**src/rtl/lsu_pkg.sv**
```systemverilog
// Shared opcodes, FSM state encoding and op-classification helpers for the
// load/store unit.
package lsu_pkg;

    localparam logic [5:0] OP_LW  = 6'b100011;
    localparam logic [5:0] OP_LB  = 6'b100000;
    localparam logic [5:0] OP_LBU = 6'b100100;
    localparam logic [5:0] OP_SW  = 6'b101011;
    localparam logic [5:0] OP_SB  = 6'b101000;

    typedef enum logic [1:0] {
        IDLE = 2'd0,
        REQ  = 2'd1,
        DONE = 2'd2
    } state_t;

    function automatic logic op_supported(input logic [5:0] op);
        return (op == OP_LW) || (op == OP_LB) || (op == OP_LBU) ||
               (op == OP_SW) || (op == OP_SB);
    endfunction

    function automatic logic op_is_word(input logic [5:0] op);
        return (op == OP_LW) || (op == OP_SW);
    endfunction

endpackage

```
**src/rtl/lsu_load_align.sv**
```systemverilog
// Combinational load-result formatter: picks the addressed byte and
// sign/zero-extends it, or passes a whole word through; non-loads give 0.
module lsu_load_align
    import lsu_pkg::*;
(
    input  logic [5:0]  i_op,
    input  logic [1:0]  i_byte_off,
    input  logic [31:0] i_word,
    output logic [31:0] o_rdata
);

    logic [7:0] w_byte;

    always_comb begin
        // NOTE: every always_comb output gets a default first so no path infers a latch.
        w_byte = i_word[7:0];
        case (i_byte_off)
            2'd1:    w_byte = i_word[15:8];
            2'd2:    w_byte = i_word[23:16];
            2'd3:    w_byte = i_word[31:24];
            default: w_byte = i_word[7:0];
        endcase
    end

    always_comb begin
        o_rdata = '0;
        case (i_op)
            OP_LW:   o_rdata = i_word;
            OP_LB:   o_rdata = {{24{w_byte[7]}}, w_byte};
            OP_LBU:  o_rdata = {24'd0, w_byte};
            default: o_rdata = '0;
        endcase
    end

endmodule

```
**src/rtl/lsu_ctrl.sv**
```systemverilog
// Load/store initiator: IDLE -> REQ -> DONE handshake FSM over a req/ack word bus.
// Optional macro ALIGN_CHECK_EN rejects misaligned lw/sw without a bus cycle.
module lsu_ctrl
    import lsu_pkg::*;
#(
    parameter int AW      = 12,
    parameter int TIMEOUT = 15
)
(
    input  logic          clk,
    input  logic          rst_n,
    input  logic          cpu_valid,
    output logic          cpu_ready,
    input  logic [5:0]    cpu_op,
    input  logic [31:0]   cpu_addr,
    input  logic [31:0]   cpu_wdata,
    output logic          done_valid,
    input  logic          done_ready,
    output logic [31:0]   done_rdata,
    output logic          done_err,
    output logic          mem_req,
    output logic          mem_we,
    output logic [AW-3:0] mem_addr,
    output logic [3:0]    mem_be,
    output logic [31:0]   mem_wdata,
    input  logic          mem_ack,
    input  logic [31:0]   mem_rdata
);

    state_t         r_state, w_next;
    logic [5:0]     r_op;
    logic [1:0]     r_off;
    logic [AW-3:0]  r_waddr;
    logic [3:0]     r_be;
    logic           r_we;
    logic [31:0]    r_wdata;
    logic [3:0]     r_timer;
    logic [31:0]    r_rdata;
    logic           r_err;

    logic           w_accept, w_go_req, w_misalign, w_expire;
    logic [3:0]     w_be, w_onehot;
    logic           w_we;
    logic [31:0]    w_wdata, w_load;
    logic           w_unused_addr;

    assign w_unused_addr = ^cpu_addr[31:AW];

    assign w_accept = cpu_valid && (r_state == IDLE);
`ifdef ALIGN_CHECK_EN
    assign w_misalign = op_is_word(cpu_op) && (cpu_addr[1:0] != 2'b00);
`else
    assign w_misalign = 1'b0;
`endif
    assign w_go_req = w_accept && op_supported(cpu_op) && !w_misalign;
    // Ack on the final allowed cycle wins over the timeout.
    assign w_expire = (r_state == REQ) && !mem_ack && (r_timer == 4'(TIMEOUT - 1));

    always_ff @(posedge clk) begin
        // NOTE: sequential state is always assigned with <= so every flop samples pre-edge values.
        if (!rst_n) r_state <= IDLE;
        else        r_state <= w_next;
    end

    always_comb begin
        w_next = r_state;
        case (r_state)
            IDLE:    if (w_accept) w_next = w_go_req ? REQ : DONE;
            REQ:     if (mem_ack || w_expire) w_next = DONE;
            DONE:    if (done_ready) w_next = IDLE;
            default: w_next = IDLE;
        endcase
    end

    assign w_onehot = 4'b0001 << cpu_addr[1:0];

    always_comb begin
        w_be    = '0;
        w_we    = 1'b0;
        w_wdata = '0;
        case (cpu_op)
            OP_SW:        begin w_be = 4'b1111;  w_we = 1'b1; w_wdata = cpu_wdata; end
            OP_SB:        begin w_be = w_onehot; w_we = 1'b1; w_wdata = {4{cpu_wdata[7:0]}}; end
            OP_LW:        w_be = 4'b1111;
            OP_LB, OP_LBU: w_be = w_onehot;
            default:      w_be = '0;
        endcase
    end

    lsu_load_align u_align (
        .i_op       (r_op),
        .i_byte_off (r_off),
        .i_word     (mem_rdata),
        .o_rdata    (w_load)
    );

    always_ff @(posedge clk) begin
        if (!rst_n) begin
            r_op    <= '0;
            r_off   <= '0;
            r_waddr <= '0;
            r_be    <= '0;
            r_we    <= 1'b0;
            r_wdata <= '0;
            r_timer <= '0;
            r_rdata <= '0;
            r_err   <= 1'b0;
        end else begin
            if (w_go_req) begin
                r_op    <= cpu_op;
                r_off   <= cpu_addr[1:0];
                r_waddr <= cpu_addr[AW-1:2];
                r_be    <= w_be;
                r_we    <= w_we;
                r_wdata <= w_wdata;
            end else if ((r_state == REQ) && (w_next == DONE)) begin
                r_be <= '0;
            end

            if ((r_state == REQ) && (w_next == REQ)) r_timer <= r_timer + 4'd1;
            else                                     r_timer <= '0;

            if (w_accept && !w_go_req) begin
                r_err   <= 1'b1;
                r_rdata <= '0;
            end else if ((r_state == REQ) && mem_ack) begin
                r_err   <= 1'b0;
                r_rdata <= w_load;
            end else if (w_expire) begin
                r_err   <= 1'b1;
                r_rdata <= '0;
            end else if ((r_state == DONE) && done_ready) begin
                r_err   <= 1'b0;
                r_rdata <= '0;
            end
        end
    end

    assign cpu_ready  = (r_state == IDLE);
    assign done_valid = (r_state == DONE);
    assign done_rdata = r_rdata;
    assign done_err   = r_err;
    assign mem_req    = (r_state == REQ);
    assign mem_we     = r_we;
    assign mem_addr   = r_waddr;
    assign mem_be     = r_be;
    assign mem_wdata  = r_wdata;

endmodule
```
**config.mk**
```make
export PLATFORM = asap7
export DESIGN_NAME = lsu_ctrl
export DESIGN_NICKNAME = d
export VERILOG_FILES = /design/src/rtl/lsu_pkg.sv /design/src/rtl/lsu_load_align.sv /design/src/rtl/lsu_ctrl.sv
export SDC_FILE = /design/constraint.sdc
export NUM_CORES = 1
export LEC_CHECK = 0
export BUFFER_PORTS_ARGS = -buffer_cell BUFx2_ASAP7_75t_R
export CORE_ASPECT_RATIO = 1.1
export CORE_MARGIN = 1
export CORE_UTILIZATION = 35
export CORNER = TC
export CTS_BUF_LIST = BUFx8_ASAP7_75t_R
export CTS_CLUSTER_DIAMETER = 20
export DETAILED_ROUTE_END_ITERATION = 8
export MAX_ROUTING_LAYER = M5
export SYNTH_ARGS = -nofsm -noshare
export SYNTH_HDL_FRONTEND = slang
export SYNTH_SLANG_ARGS = --single-unit
```
**constraint.sdc**
```tcl
# times in ps, capacitances in fF
create_clock -name clk -period 280 [get_ports clk]
set_input_delay 56 -clock clk [delete_from_list [all_inputs] [get_ports clk]]
set_output_delay 56 -clock clk [all_outputs]
set_load 5 [all_outputs]
```
**asap7_excerpts/config.mk**
```make
# From asap7/config.mk (excerpt)
# The design's config.mk overrides what is set with ?=.
export DONT_USE_CELLS          = *x1p*_ASAP7* *xp*_ASAP7*
export DONT_USE_CELLS          += SDF* ICG*
export IO_PLACER_H             ?= M4
export IO_PLACER_V             ?= M5
export PLACE_DENSITY ?= 0.60
export MIN_ROUTING_LAYER       ?= M2
export MIN_CLK_ROUTING_LAYER   ?= M4
export MAX_ROUTING_LAYER       ?= M7
```
**asap7_excerpts/tech.lef**
```lef
# From asap7/lef/asap7_tech_1x_201209.lef (excerpt)
LAYER M2
  TYPE ROUTING ;
  DIRECTION HORIZONTAL ;
  WIDTH 0.018 ;
  PITCH 0.045 0.036 ;
END M2
LAYER M3
  TYPE ROUTING ;
  DIRECTION VERTICAL ;
  PITCH 0.036 ;
  WIDTH 0.018 ;
END M3
LAYER M4
  TYPE ROUTING ;
  DIRECTION HORIZONTAL ;
  PITCH 0.048 ;
  WIDTH 0.024 ;
END M4
LAYER M5
  TYPE ROUTING ;
  DIRECTION VERTICAL ;
  PITCH 0.048 ;
  WIDTH 0.024 ;
END M5
LAYER M6
  TYPE ROUTING ;
  DIRECTION HORIZONTAL ;
  PITCH 0.064 ;
  WIDTH 0.032 ;
END M6
LAYER M7
  TYPE ROUTING ;
  DIRECTION VERTICAL ;
  PITCH 0.064 ;
  WIDTH 0.032 ;
  TYPE ROUTING ;
  DIRECTION VERTICAL ;
END M7
# From asap7/lef/asap7sc7p5t_28_R_1x_220121a.lef (excerpt)
SITE asap7sc7p5t
  CLASS CORE ;
  SIZE 0.054 BY 0.270 ;
END asap7sc7p5t
```
**asap7_excerpts/setRC.tcl**
```tcl
# From asap7/setRC.tcl (excerpt)
# kohm/um and fF/um, for estimates until the routed wires are extracted.
set_layer_rc -layer M2 -resistance 4.62311E-02 -capacitance 1.84542E-01
set_layer_rc -layer M3 -resistance 3.63251E-02 -capacitance 1.53955E-01
set_layer_rc -layer M4 -resistance 2.03083E-02 -capacitance 1.89434E-01
set_layer_rc -layer M5 -resistance 1.93005E-02 -capacitance 1.71593E-01
set_layer_rc -layer M6 -resistance 1.18619E-02 -capacitance 1.76146E-01
set_layer_rc -layer M7 -resistance 1.25311E-02 -capacitance 1.47030E-01
set_wire_rc -signal -resistance 3.23151E-02 -capacitance 1.73323E-01
set_wire_rc -clock -resistance 5.13971E-02 -capacitance 1.44549E-01
```
**asap7_excerpts/cells.lib**
```liberty
/* An excerpt, not the whole library; the values are those that the flow read. It holds, for a
   selection of cell families, the type with the most instances after synthesis (run 1). It also
   covers part of the worst setup path after synthesis (run 1). Some of that path's arcs have their
   delay table, in full. Of an arc's conditions, only those that set its delay on the path are kept.
   The other tables are samples, cut to their first index points. Units and nominal conditions, the
   same in each file, are given once. Other cells, attributes and tables are omitted. */
/* asap7/lib/NLDM/asap7sc7p5t_INVBUF_RVT_TT_nldm_220122.lib.gz */
library (asap7sc7p5t_INVBUF_RVT_TT_nldm_211120) {
  delay_model : table_lookup;
  capacitive_load_unit (1,ff);
  leakage_power_unit : "1pW";
  time_unit : "1ps";
  voltage_unit : "1V";
  input_threshold_pct_fall : 50;
  input_threshold_pct_rise : 50;
  nom_temperature : 25;
  nom_voltage : 0.7;
  output_threshold_pct_fall : 50;
  output_threshold_pct_rise : 50;
  slew_lower_threshold_pct_fall : 10;
  slew_lower_threshold_pct_rise : 10;
  slew_upper_threshold_pct_fall : 90;
  slew_upper_threshold_pct_rise : 90;
  operating_conditions (PVT_0P7V_25C) {
    process : 1;
    temperature : 25;
    voltage : 0.7;
  }
  cell (INVx1_ASAP7_75t_R) {
    area : 0.04374;
    leakage_power () {
      value : 51.1588;
    }
    pin (Y) {
      direction : output;
      function : "!A";
    }
    pin (A) {
      direction : input;
      capacitance : 0.619928;
      rise_capacitance : 0.619928;
      fall_capacitance : 0.619647;
    }
  }
}
/* asap7/lib/NLDM/asap7sc7p5t_OA_RVT_TT_nldm_211120.lib.gz */
library (asap7sc7p5t_OA_RVT_TT_nldm_211120) {
  lu_table_template (delay_template_7x7_x1) {
    variable_1 : input_net_transition;
    variable_2 : total_output_net_capacitance;
  }
  power_lut_template (power_template_7x7_x1) {
    variable_1 : input_transition_time;
    variable_2 : total_output_net_capacitance;
  }
  cell (OA211x2_ASAP7_75t_R) {
    area : 0.11664;
    leakage_power () {
      value : 158.446;
    }
    pin (Y) {
      direction : output;
      function : "(A1 * B * C) + (A2 * B * C)";
      internal_power () {
        related_pin : "C";
        when : "(!A1 * A2 * B)";
        rise_power (power_template_7x7_x1) {
          index_1 ("5, 10");
          index_2 ("1.44, 2.88, 5.76");
          values ( \
            "0.182451, 0.188444, 0.196101", \
            "0.18054, 0.186668, 0.194851" \
          );
        }
      }
    }
    pin (A1) {
      direction : input;
      capacitance : 0.488092;
      rise_capacitance : 0.483123;
      fall_capacitance : 0.488092;
    }
    pin (A2) {
      direction : input;
      capacitance : 0.516908;
      rise_capacitance : 0.516651;
      fall_capacitance : 0.516908;
    }
    pin (B) {
      direction : input;
      capacitance : 0.393812;
      rise_capacitance : 0.393812;
      fall_capacitance : 0.387549;
    }
    pin (C) {
      direction : input;
      capacitance : 0.404454;
      rise_capacitance : 0.404454;
      fall_capacitance : 0.395856;
    }
  }
  cell (OAI22x1_ASAP7_75t_R) {
    area : 0.1458;
    pin (Y) {
      direction : output;
      function : "(!A1 * !A2) + (!B1 * !B2)";
      timing () {
        related_pin : "A2";
        timing_sense : negative_unate;
        timing_type : combinational;
        when : "(!A1 * B1 * !B2)";
        cell_rise (delay_template_7x7_x1) {
          index_1 ("5, 10, 20, 40, 80, 160, 320");
          index_2 ("0.72, 1.44, 2.88, 5.76, 11.52, 23.04, 46.08");
          values ( \
            "10.2263, 13.2355, 19.0674, 30.4729, 52.9156, 97.4285, 186.353", \
            "11.6709, 14.6971, 20.5406, 32.1454, 54.4691, 98.9706, 187.913", \
            "14.684, 17.8365, 23.6511, 35.2029, 57.7229, 102.177, 191.094", \
            "18.8401, 23.1228, 30.1927, 41.9827, 64.3393, 108.841, 198.088", \
            "24.7827, 30.311, 39.7109, 54.4313, 77.873, 122.408, 210.752", \
            "32.9309, 40.2357, 52.7189, 72.231, 102.752, 149.717, 238.187", \
            "44.7438, 54.3122, 70.1344, 96.0408, 136.29, 198.766, 294.329" \
          );
        }
      }
    }
    pin (A1) {
      direction : input;
      capacitance : 1.07027;
      rise_capacitance : 1.05422;
      fall_capacitance : 1.07027;
    }
    pin (A2) {
      direction : input;
      capacitance : 1.2082;
      rise_capacitance : 1.2082;
      fall_capacitance : 1.20629;
    }
    pin (B1) {
      direction : input;
      capacitance : 0.978748;
      rise_capacitance : 0.977069;
      fall_capacitance : 0.978748;
    }
    pin (B2) {
      direction : input;
      capacitance : 1.12179;
      rise_capacitance : 1.12179;
      fall_capacitance : 1.1063;
    }
  }
}
/* asap7/lib/NLDM/asap7sc7p5t_SEQ_RVT_TT_nldm_220123.lib */
library (asap7sc7p5t_SEQ_RVT_TT_nldm_220123) {
  power_lut_template (passive_power_template_7x1) {
    variable_1 : input_transition_time;
  }
  cell (DFFHQNx1_ASAP7_75t_R) {
    area : 0.2916;
    leakage_power () {
      value : 229.737;
    }
    pin (QN) {
      direction : output;
      function : "IQN";
    }
    pin (CLK) {
      direction : input;
      capacitance : 0.474736;
      rise_capacitance : 0.474467;
      fall_capacitance : 0.474736;
      internal_power () {
        when : "(!D * !QN)";
        fall_power (passive_power_template_7x1) {
          index_1 ("5, 10");
          values ( \
            "0.573837, 0.570405" \
          );
        }
      }
    }
    pin (D) {
      direction : input;
      capacitance : 0.558822;
      rise_capacitance : 0.558822;
      fall_capacitance : 0.555706;
    }
    ff (IQN,IQNN) {
      clocked_on : "CLK";
      next_state : "!D";
    }
  }
}
/* asap7/lib/NLDM/asap7sc7p5t_SIMPLE_RVT_TT_nldm_211120.lib.gz */
library (asap7sc7p5t_SIMPLE_RVT_TT_nldm_211120) {
  lu_table_template (delay_template_7x7_x1) {
    variable_1 : input_net_transition;
    variable_2 : total_output_net_capacitance;
  }
  cell (AND2x2_ASAP7_75t_R) {
    area : 0.08748;
    pin (Y) {
      direction : output;
      function : "(A * B)";
      timing () {
        related_pin : "A";
        timing_sense : positive_unate;
        timing_type : combinational;
        cell_fall (delay_template_7x7_x1) {
          index_1 ("5, 10, 20, 40, 80, 160, 320");
          index_2 ("1.44, 2.88, 5.76, 11.52, 23.04, 46.08, 92.16");
          values ( \
            "19.9919, 23.1239, 28.4419, 38.1415, 57.0317, 94.551, 169.473", \
            "21.725, 24.9537, 30.1952, 40.002, 58.8645, 96.4032, 171.287", \
            "25.4196, 28.5315, 33.8085, 43.554, 62.4467, 99.9708, 174.893", \
            "32.0602, 35.2617, 40.5906, 50.3558, 69.2527, 106.786, 181.715", \
            "42.0096, 45.4473, 51.0381, 60.9304, 79.8153, 117.313, 192.227", \
            "56.0245, 59.8294, 65.762, 75.786, 94.7709, 132.358, 207.182", \
            "75.3548, 79.7091, 86.2756, 96.7841, 115.751, 153.2, 228.1" \
          );
        }
      }
    }
    pin (A) {
      direction : input;
      capacitance : 0.483326;
      rise_capacitance : 0.483326;
      fall_capacitance : 0.470103;
    }
    pin (B) {
      direction : input;
      capacitance : 0.526322;
      rise_capacitance : 0.526025;
      fall_capacitance : 0.526322;
    }
  }
  cell (OR3x1_ASAP7_75t_R) {
    area : 0.08748;
    pin (Y) {
      direction : output;
      function : "(A) + (B) + (C)";
      timing () {
        related_pin : "C";
        timing_sense : positive_unate;
        timing_type : combinational;
        cell_fall (delay_template_7x7_x1) {
          index_1 ("5, 10, 20, 40, 80, 160, 320");
          index_2 ("0.72, 1.44, 2.88, 5.76, 11.52, 23.04, 46.08");
          values ( \
            "27.9606, 31.5357, 37.4773, 47.77, 66.8839, 104.335, 178.991", \
            "29.074, 32.6708, 38.621, 48.8835, 68.0187, 105.477, 180.134", \
            "31.1625, 34.7543, 40.6799, 50.9759, 70.111, 107.56, 182.219", \
            "34.8504, 38.4776, 44.4442, 54.7112, 73.8859, 111.315, 185.969", \
            "40.131, 43.9123, 50.0861, 60.5315, 79.814, 117.305, 191.944", \
            "47.9471, 51.9898, 58.5046, 69.3361, 88.8213, 126.511, 201.259", \
            "60.1479, 64.6324, 71.6151, 82.9485, 102.859, 140.383, 215.225" \
          );
        }
      }
    }
    pin (A) {
      direction : input;
      capacitance : 0.591509;
      rise_capacitance : 0.591509;
      fall_capacitance : 0.589412;
    }
    pin (B) {
      direction : input;
      capacitance : 0.553062;
      rise_capacitance : 0.541743;
      fall_capacitance : 0.553062;
    }
    pin (C) {
      direction : input;
      capacitance : 0.553348;
      rise_capacitance : 0.540973;
      fall_capacitance : 0.553348;
    }
  }
}
```
* The excerpt's cells in the synthesized netlist (run 1) *
cells by type
  cell type         number  area (sq um)
  INVx1             96      4.199
  DFFHQNx1          94      27.410
  OA211x2           41      4.782
  OAI22x1           31      4.520
  AND2x2            28      2.449
  OR3x1             6       0.525
  other types (30)  192     21.768
  total             488     65.654

* Slew, load and delay along the worst setup path after synthesis (run 1) *
Ideal clock, no wire load.

launch
  path kind = reg-to-reg
  launch clock arrival = 0.0 ps

arcs
  cell type  pins       edge in and out  input slew (ps)  load capacitance (fF)  arc delay (ps)  arrival at the output (ps)
  DFFHQNx1   CLK to QN  rise to rise     0.0              3.61                   61.4            61.4
  INVx1      A to Y     rise to fall     43.2             1.31                   17.5            78.8
  AND2x2     A to Y     fall to fall     19.1             6.14                   34.1            112.9
  AO21x1     A2 to Y    fall to fall     25.6             0.55                   24.0            137.0
  OR3x1      C to Y     fall to fall     9.0              1.00                   30.3            167.2
  BUFx4f     A to Y     fall to fall     13.9             6.02                   24.0            191.2
  BUFx6f     A to Y     fall to fall     14.8             12.06                  25.7            216.9
  OAI22x1    A2 to Y    fall to rise     18.4             0.56                   13.5            230.4

at the end point
  arrival = 230.4 ps
  required time = 258.4 ps
  path slack = 28.0 ps

==> impl_metrics.ini, run 1 <==
[pwr]
leakage_nw = 81.1
p_per_area_nw_per_um2 = 9530
peakVddDrop_uv = 2580

[synth]
synthArstFlopShare_pct = 0
synth_area_per_cell_um2 = 0.135
synth_cell_types = 36
synth_common_cells = 96 x INVx1, 94 x DFFHQNx1, 41 x OA211x2
synth_top_area_cell = DFFHQNx1
netlist_area_um2 = 65.7
synth_most_common_cell = INVx1
synth_top_area_share_pct = 41.7
ys_seq_area_share_pct = 41.7
yosys_register_bits = 94
synth.area.top_cells = DFFHQNx1 42%, OA211x2 7.3%, OAI22x1 6.9%
syn-num-nets = 595
yosys_warnings = 1
synthFlopType = DFFHQNx1
postSynthCellCount = 488

[cells_and_area]
area_growth_pct = 24.4
final_cell_count_no_fill = 761
fin_nets = 760
n_fill_cell = 954
drive_above_1_share_pct = 47.6
num_antenna_cells = 0
design_area_um2 = 81.7

[placement]
dp_hpwl_um = 1260
placed_area_um2 = 79.5
placed_cells = 746
port_buffers = 169
gp_congestion = 0.664

[floorplanning]
fp.dieW_um = 15.1
num_io_pins = 190
fp.dieH_um = 16.4
core_area_um2 = 183
initial_core_util_pct = 35.9
die-area_um2 = 246
rows = 52

[routing]
drc = 0
routed_wl_um = 1610
firstDrtPassIters = 4
vias = 5146
via_per_inst = 6.76
drtAntennaViolNets = 0
drt_iter0_markers = 188
avgRoutedWirePerCell_um = 2.12

[worst_setup_path]
crit_chain = INVx2, NAND2x2, INVx3, BUFx2
cp-start-kind = register
slowest_stage = DFFHQNx1
worstPathRequired_ps = 224
cpPeakStageDelay_ps = 71
path_depth = 4
cp_max_fo = 6
crit_type = register to output pin
cp_num_buf_inv = 3
cp_top_family = flip-flops
worstRegToRegCells = 6
end_kind = output pin
cp.arrival_ps = 204

[global_route]
grt_pass1_wl_um = 2510
grt_overflow = 0
grt_max_degree = 35
grtUsageTotal_pct = 10.4
grt_pass1_vias = 4984

[clock_tree]
path_clk_slew_ps = 19
cts-htree-levels = 3
cts_made_buffers = 9
cts_root_buffer = BUFx8
cts_buffer_depth = 2
ctsHoldBuffers = 0
clock-sinks = 94
post-cts-setup-buffers = 0
cts_resized = 0
cts_tree = done
clock_latency_ps = 55

[sta]
setup_viol = 0
max_freq_mhz = 3850
post-route-period-util_pct = 92.7
finalMaxSlewViolations = 0
rsz0062_at_grt = false
finClkSkew_ps = 3.31
slew_headroom_pct = 71.7
hold_viol = 0
tightest_slew_ps = 90.5
tns_ps = 0
fin_crit_ps = 260

[run]
drv_cap = 0

[worst_hold_path]
min_path_cells = 3
hold_path.class = input port to register

[run_status]
run_status = finished clean
metal layers:
layer  wire length, um  share of wire (%)  global-route usage, %  vias up
M4                 194                 12                   3.91       63
M5                  64                4.0                   2.72        0
M7                   0                  0                      -        -
M2                 656                 41                   18.0     2708
M6                   0                  0                      -        0
M3                 696                 43                   14.8      357
M1                   -                  -                      -     2018
cell type report:
type | count | area (um2) | share of cell area (%)
Multi-Input combinational cell | 256 | 29.7 | 36.3
Tap cell | 104 | 3.03 | 3.71
Sequential cell | 94 | 27.4 | 33.6
Timing Repair Buffer | 193 | 15.0 | 18.4
Clock inverter | 5 | 0.423 | 0.518
Clock buffer | 10 | 1.75 | 2.14
Inverter | 99 | 4.39 | 5.37
placed cells by master (no fill, tap or decap), types with 7 or more instances in the layout:
cell type / n
BUFx3: 15
OR2x2: 12
AND2x2: 28
DFFHQNx1: 94
AO22x1: 7
OA21x2: 12
BUFx6f: 8
BUFx2: 169
AOI21x1: 26
BUFx8: 10
AOI22x1: 7
AO21x1: 13
OA211x2: 41
AND4x1: 13
OAI22x1: 31
AND3x1: 13
INVx1: 96
AO221x1: 24
path summary, 6_finish.rpt:
path / from / endpoint / slack, ps
min reg2reg: done_rdata[7] / done_rdata[7] / 52
min: mem_rdata[1] / done_rdata[1] / 22
max: r_state[0] / mem_req / 20
max reg2reg: r_state[0] / mem_wdata[29] / 22
through the flow:
step / worst slack, ps / hold slack, ps / utilization (%) / power, mW
global route: 11.2 / 18.6 / 44.7 / 0.798
CTS: 19.0 / 19.9 / 44.7 / 0.783
floorplan: 28.0 / 50.2 / - / 0.481
finish: 20.4 / 21.8 / 44.7 / 0.778
global placement: 7.15 / 51.9 / 43.5 / 0.518
detailed placement: 6.18 / 51.8 / 43.5 / 0.519
tightest hold or removal path, cell delays in order:
cell and delay (ps):
BUFx2 16, AOI22x1 10, OAI22x1 9
report_power, final:
group          internal [mW]  switching, mW
clock                  0.130          0.145
sequential             0.405        0.00270
combinational         0.0427         0.0528
total                  0.578          0.201
registers in the layout (all words and copies together) (netlist names):
signal      count
done_err        1
mem_be          4
done_rdata     32
mem_addr       10
mem_we          1
r_timer         4
r_state         2
mem_wdata      32
r_off           2
r_op            6
cells by family after synthesis:
group | Yosys count | share of synthesized area, %
AOI/OAI and AO/OA | 169 | 32.6
buffers and inverters | 138 | 13.0
DFF | 94 | 41.7
and+or+nand+nor | 85 | 12.1
xor gates and xnor gates | 2 | 0.489
No activity file was read; power rests on OpenSTA's default activity.
==> run 2: changes to the inputs <==
HOLD_SLACK_MARGIN = 2.0   (was unset)
clock period = 270 ps   (was 280 ps; I/O delays follow)
==> run 2 against run 1 <==
Sequential power is 3% higher. Flip-flop and latch count stayed put. First-iteration DRC count shrank 19%. Combinational power rose by 5%. Final area rose by 0.80%. Core utilization up 0.36 points. Non-clock buffer count rose by 4. Sequential share of layout area is 0.27 points lower. Clock skew barely moved. Critical path type unchanged. Critical endpoint unchanged.
==> impl_metrics.ini, run 2 (synthesis results as in run 1) <==
[routing]
firstDrtPassIters = 4
drc = 0
routed_wl_um = 1610
avgRoutedWirePerCell_um = 2.11
via_per_inst = 6.74
vias = 5162
wl_m3_um = 709
drt_iter0_markers = 152
dr_wl_m4_um = 211
drtAntennaViolNets = 0
wl_m2_um = 628

[pwr]
p_per_area_nw_per_um2 = 9800
clkPwrFrac_pct = 35.2
leakage_nw = 82.7
peakVddDrop_uv = 2820
switching_share_pct = 26.6
power_frac_comb_pct = 12.4
p_int_uw = 592
seqPwrFrac_pct = 52.4
p_sw_uw = 215

[worst_setup_path]
cpPeakStageDelay_ps = 71
end_kind = output pin
worstPathRequired_ps = 216
crit_chain = INVx2, NAND2x2, INVx3, BUFx2
slowest_stage = DFFHQNx1
cp-start-kind = register
cp.arrival_ps = 204
cp_max_fo = 6
crit_type = register to output pin

[cells_and_area]
multiInputGateArea_um2 = 29.7
area_growth_pct = 25.4
fin_nets = 764
final_util_pct = 45.1
final_common_cell = BUFx2
num_antenna_cells = 0
seqCellArea_um2 = 27.4
drive_above_1_share_pct = 47.9
layout_common_cells = 169 x BUFx2, 97 x INVx1, 94 x DFFHQNx1
n_fill_cell = 937

[placement]
dp_hpwl_um = 1260
port_buffers = 169
gp_congestion = 0.651

[clock_tree]
cts-htree-levels = 3
cts_resized = 0
post-cts-setup-buffers = 0
cts_root_buffer = BUFx8
cts_made_buffers = 9
clock-sinks = 94
clock_latency_ps = 55
cts_buffer_depth = 2
path_clk_slew_ps = 19
ctsHoldBuffers = 0
cts_tree = done

[sta]
setup_viol = 0
slew_headroom_pct = 71.3
tightest_slew_ps = 91.8
rsz0062_at_grt = false
finalMaxSlewViolations = 0
hold_viol = 0
max_freq_mhz = 3880
fin_crit_ps = 258
hold_ws_ps = 20.2
post-route-period-util_pct = 95.4
finClkSkew_ps = 3.28
tns_ps = 0

[global_route]
grt_max_degree = 60
grt_overflow = 0
grt_pass1_wl_um = 2490
grt_pass1_vias = 5175
grtUsageTotal_pct = 10.3

[floorplanning]
core_area_um2 = 183
fp.dieW_um = 15.1
rows = 52
die-area_um2 = 246
num_io_pins = 190
fp.dieH_um = 16.4
initial_core_util_pct = 35.9

[worst_hold_path]
hold_path.class = input port to register

[run]
drv_cap = 0

[run_status]
run_status = finished clean
==> run 2: power by group through the flow <==
stage	clock network (mW)	registers (mW)	logic [mW]
6_report	0.284	0.422	0.100
5_1_grt	0.299	0.422	0.105
4_1_cts	0.288	0.423	0.101
3_5_place_dp	0	0.439	0.101
3_3_place_gp	0	0.439	0.0998
2_1_floorplan	0	0.438	0.0605
==> run 2: layer usage <==
metal	global-route usage (%)	share of wire (%)	vias up
M1	-	-	2027
M4	4.39	13	61
M7	-	0	-
M3	14.8	44	360
M6	-	0	0
M5	2.67	4.1	0
M2	16.9	39	2714
==> run 2: cell type report <==
type                       instances  share of cell area, %
multi-input combinational        256                   36.0
sequential                        94                   33.3
timing repair buffer             197                   19.0
inverter                          99                   5.33
tap                              104                   3.68
clock buffer                       9                   1.91
clock inverter                     7                  0.744
==> run 2: through the flow <==
step	std cells	instance area, um2	total power, mW	setup slack (ps)
finish	766	82.3	0.807	12.5
global route	766	82.3	0.826	3.55
CTS	766	82.3	0.812	10.4
detailed placement	750	80.2	0.539	-0.347
global placement	750	80.2	0.538	1.94
floorplan	488	65.7	0.499	18.0
==> run 2: worst paths after layout <==
path | endpoint | slack [ps] | start | cells after the start
max | mem_req | 12 | r_state[0] | 4
min | done_rdata[0] | 20 | mem_rdata[0] | 3
max reg2reg | done_rdata[20] | 15 | r_state[1] | 6
min reg2reg | done_rdata[7] | 52 | done_rdata[7] | 1
==> run 2: worst max-delay path, delay by kind of cell, from the launching register on <==
kind	cells	cell delay [ps]
buffers and inverters	3	58
AND/OR/NAND/NOR	1	18
flip-flops	1	71
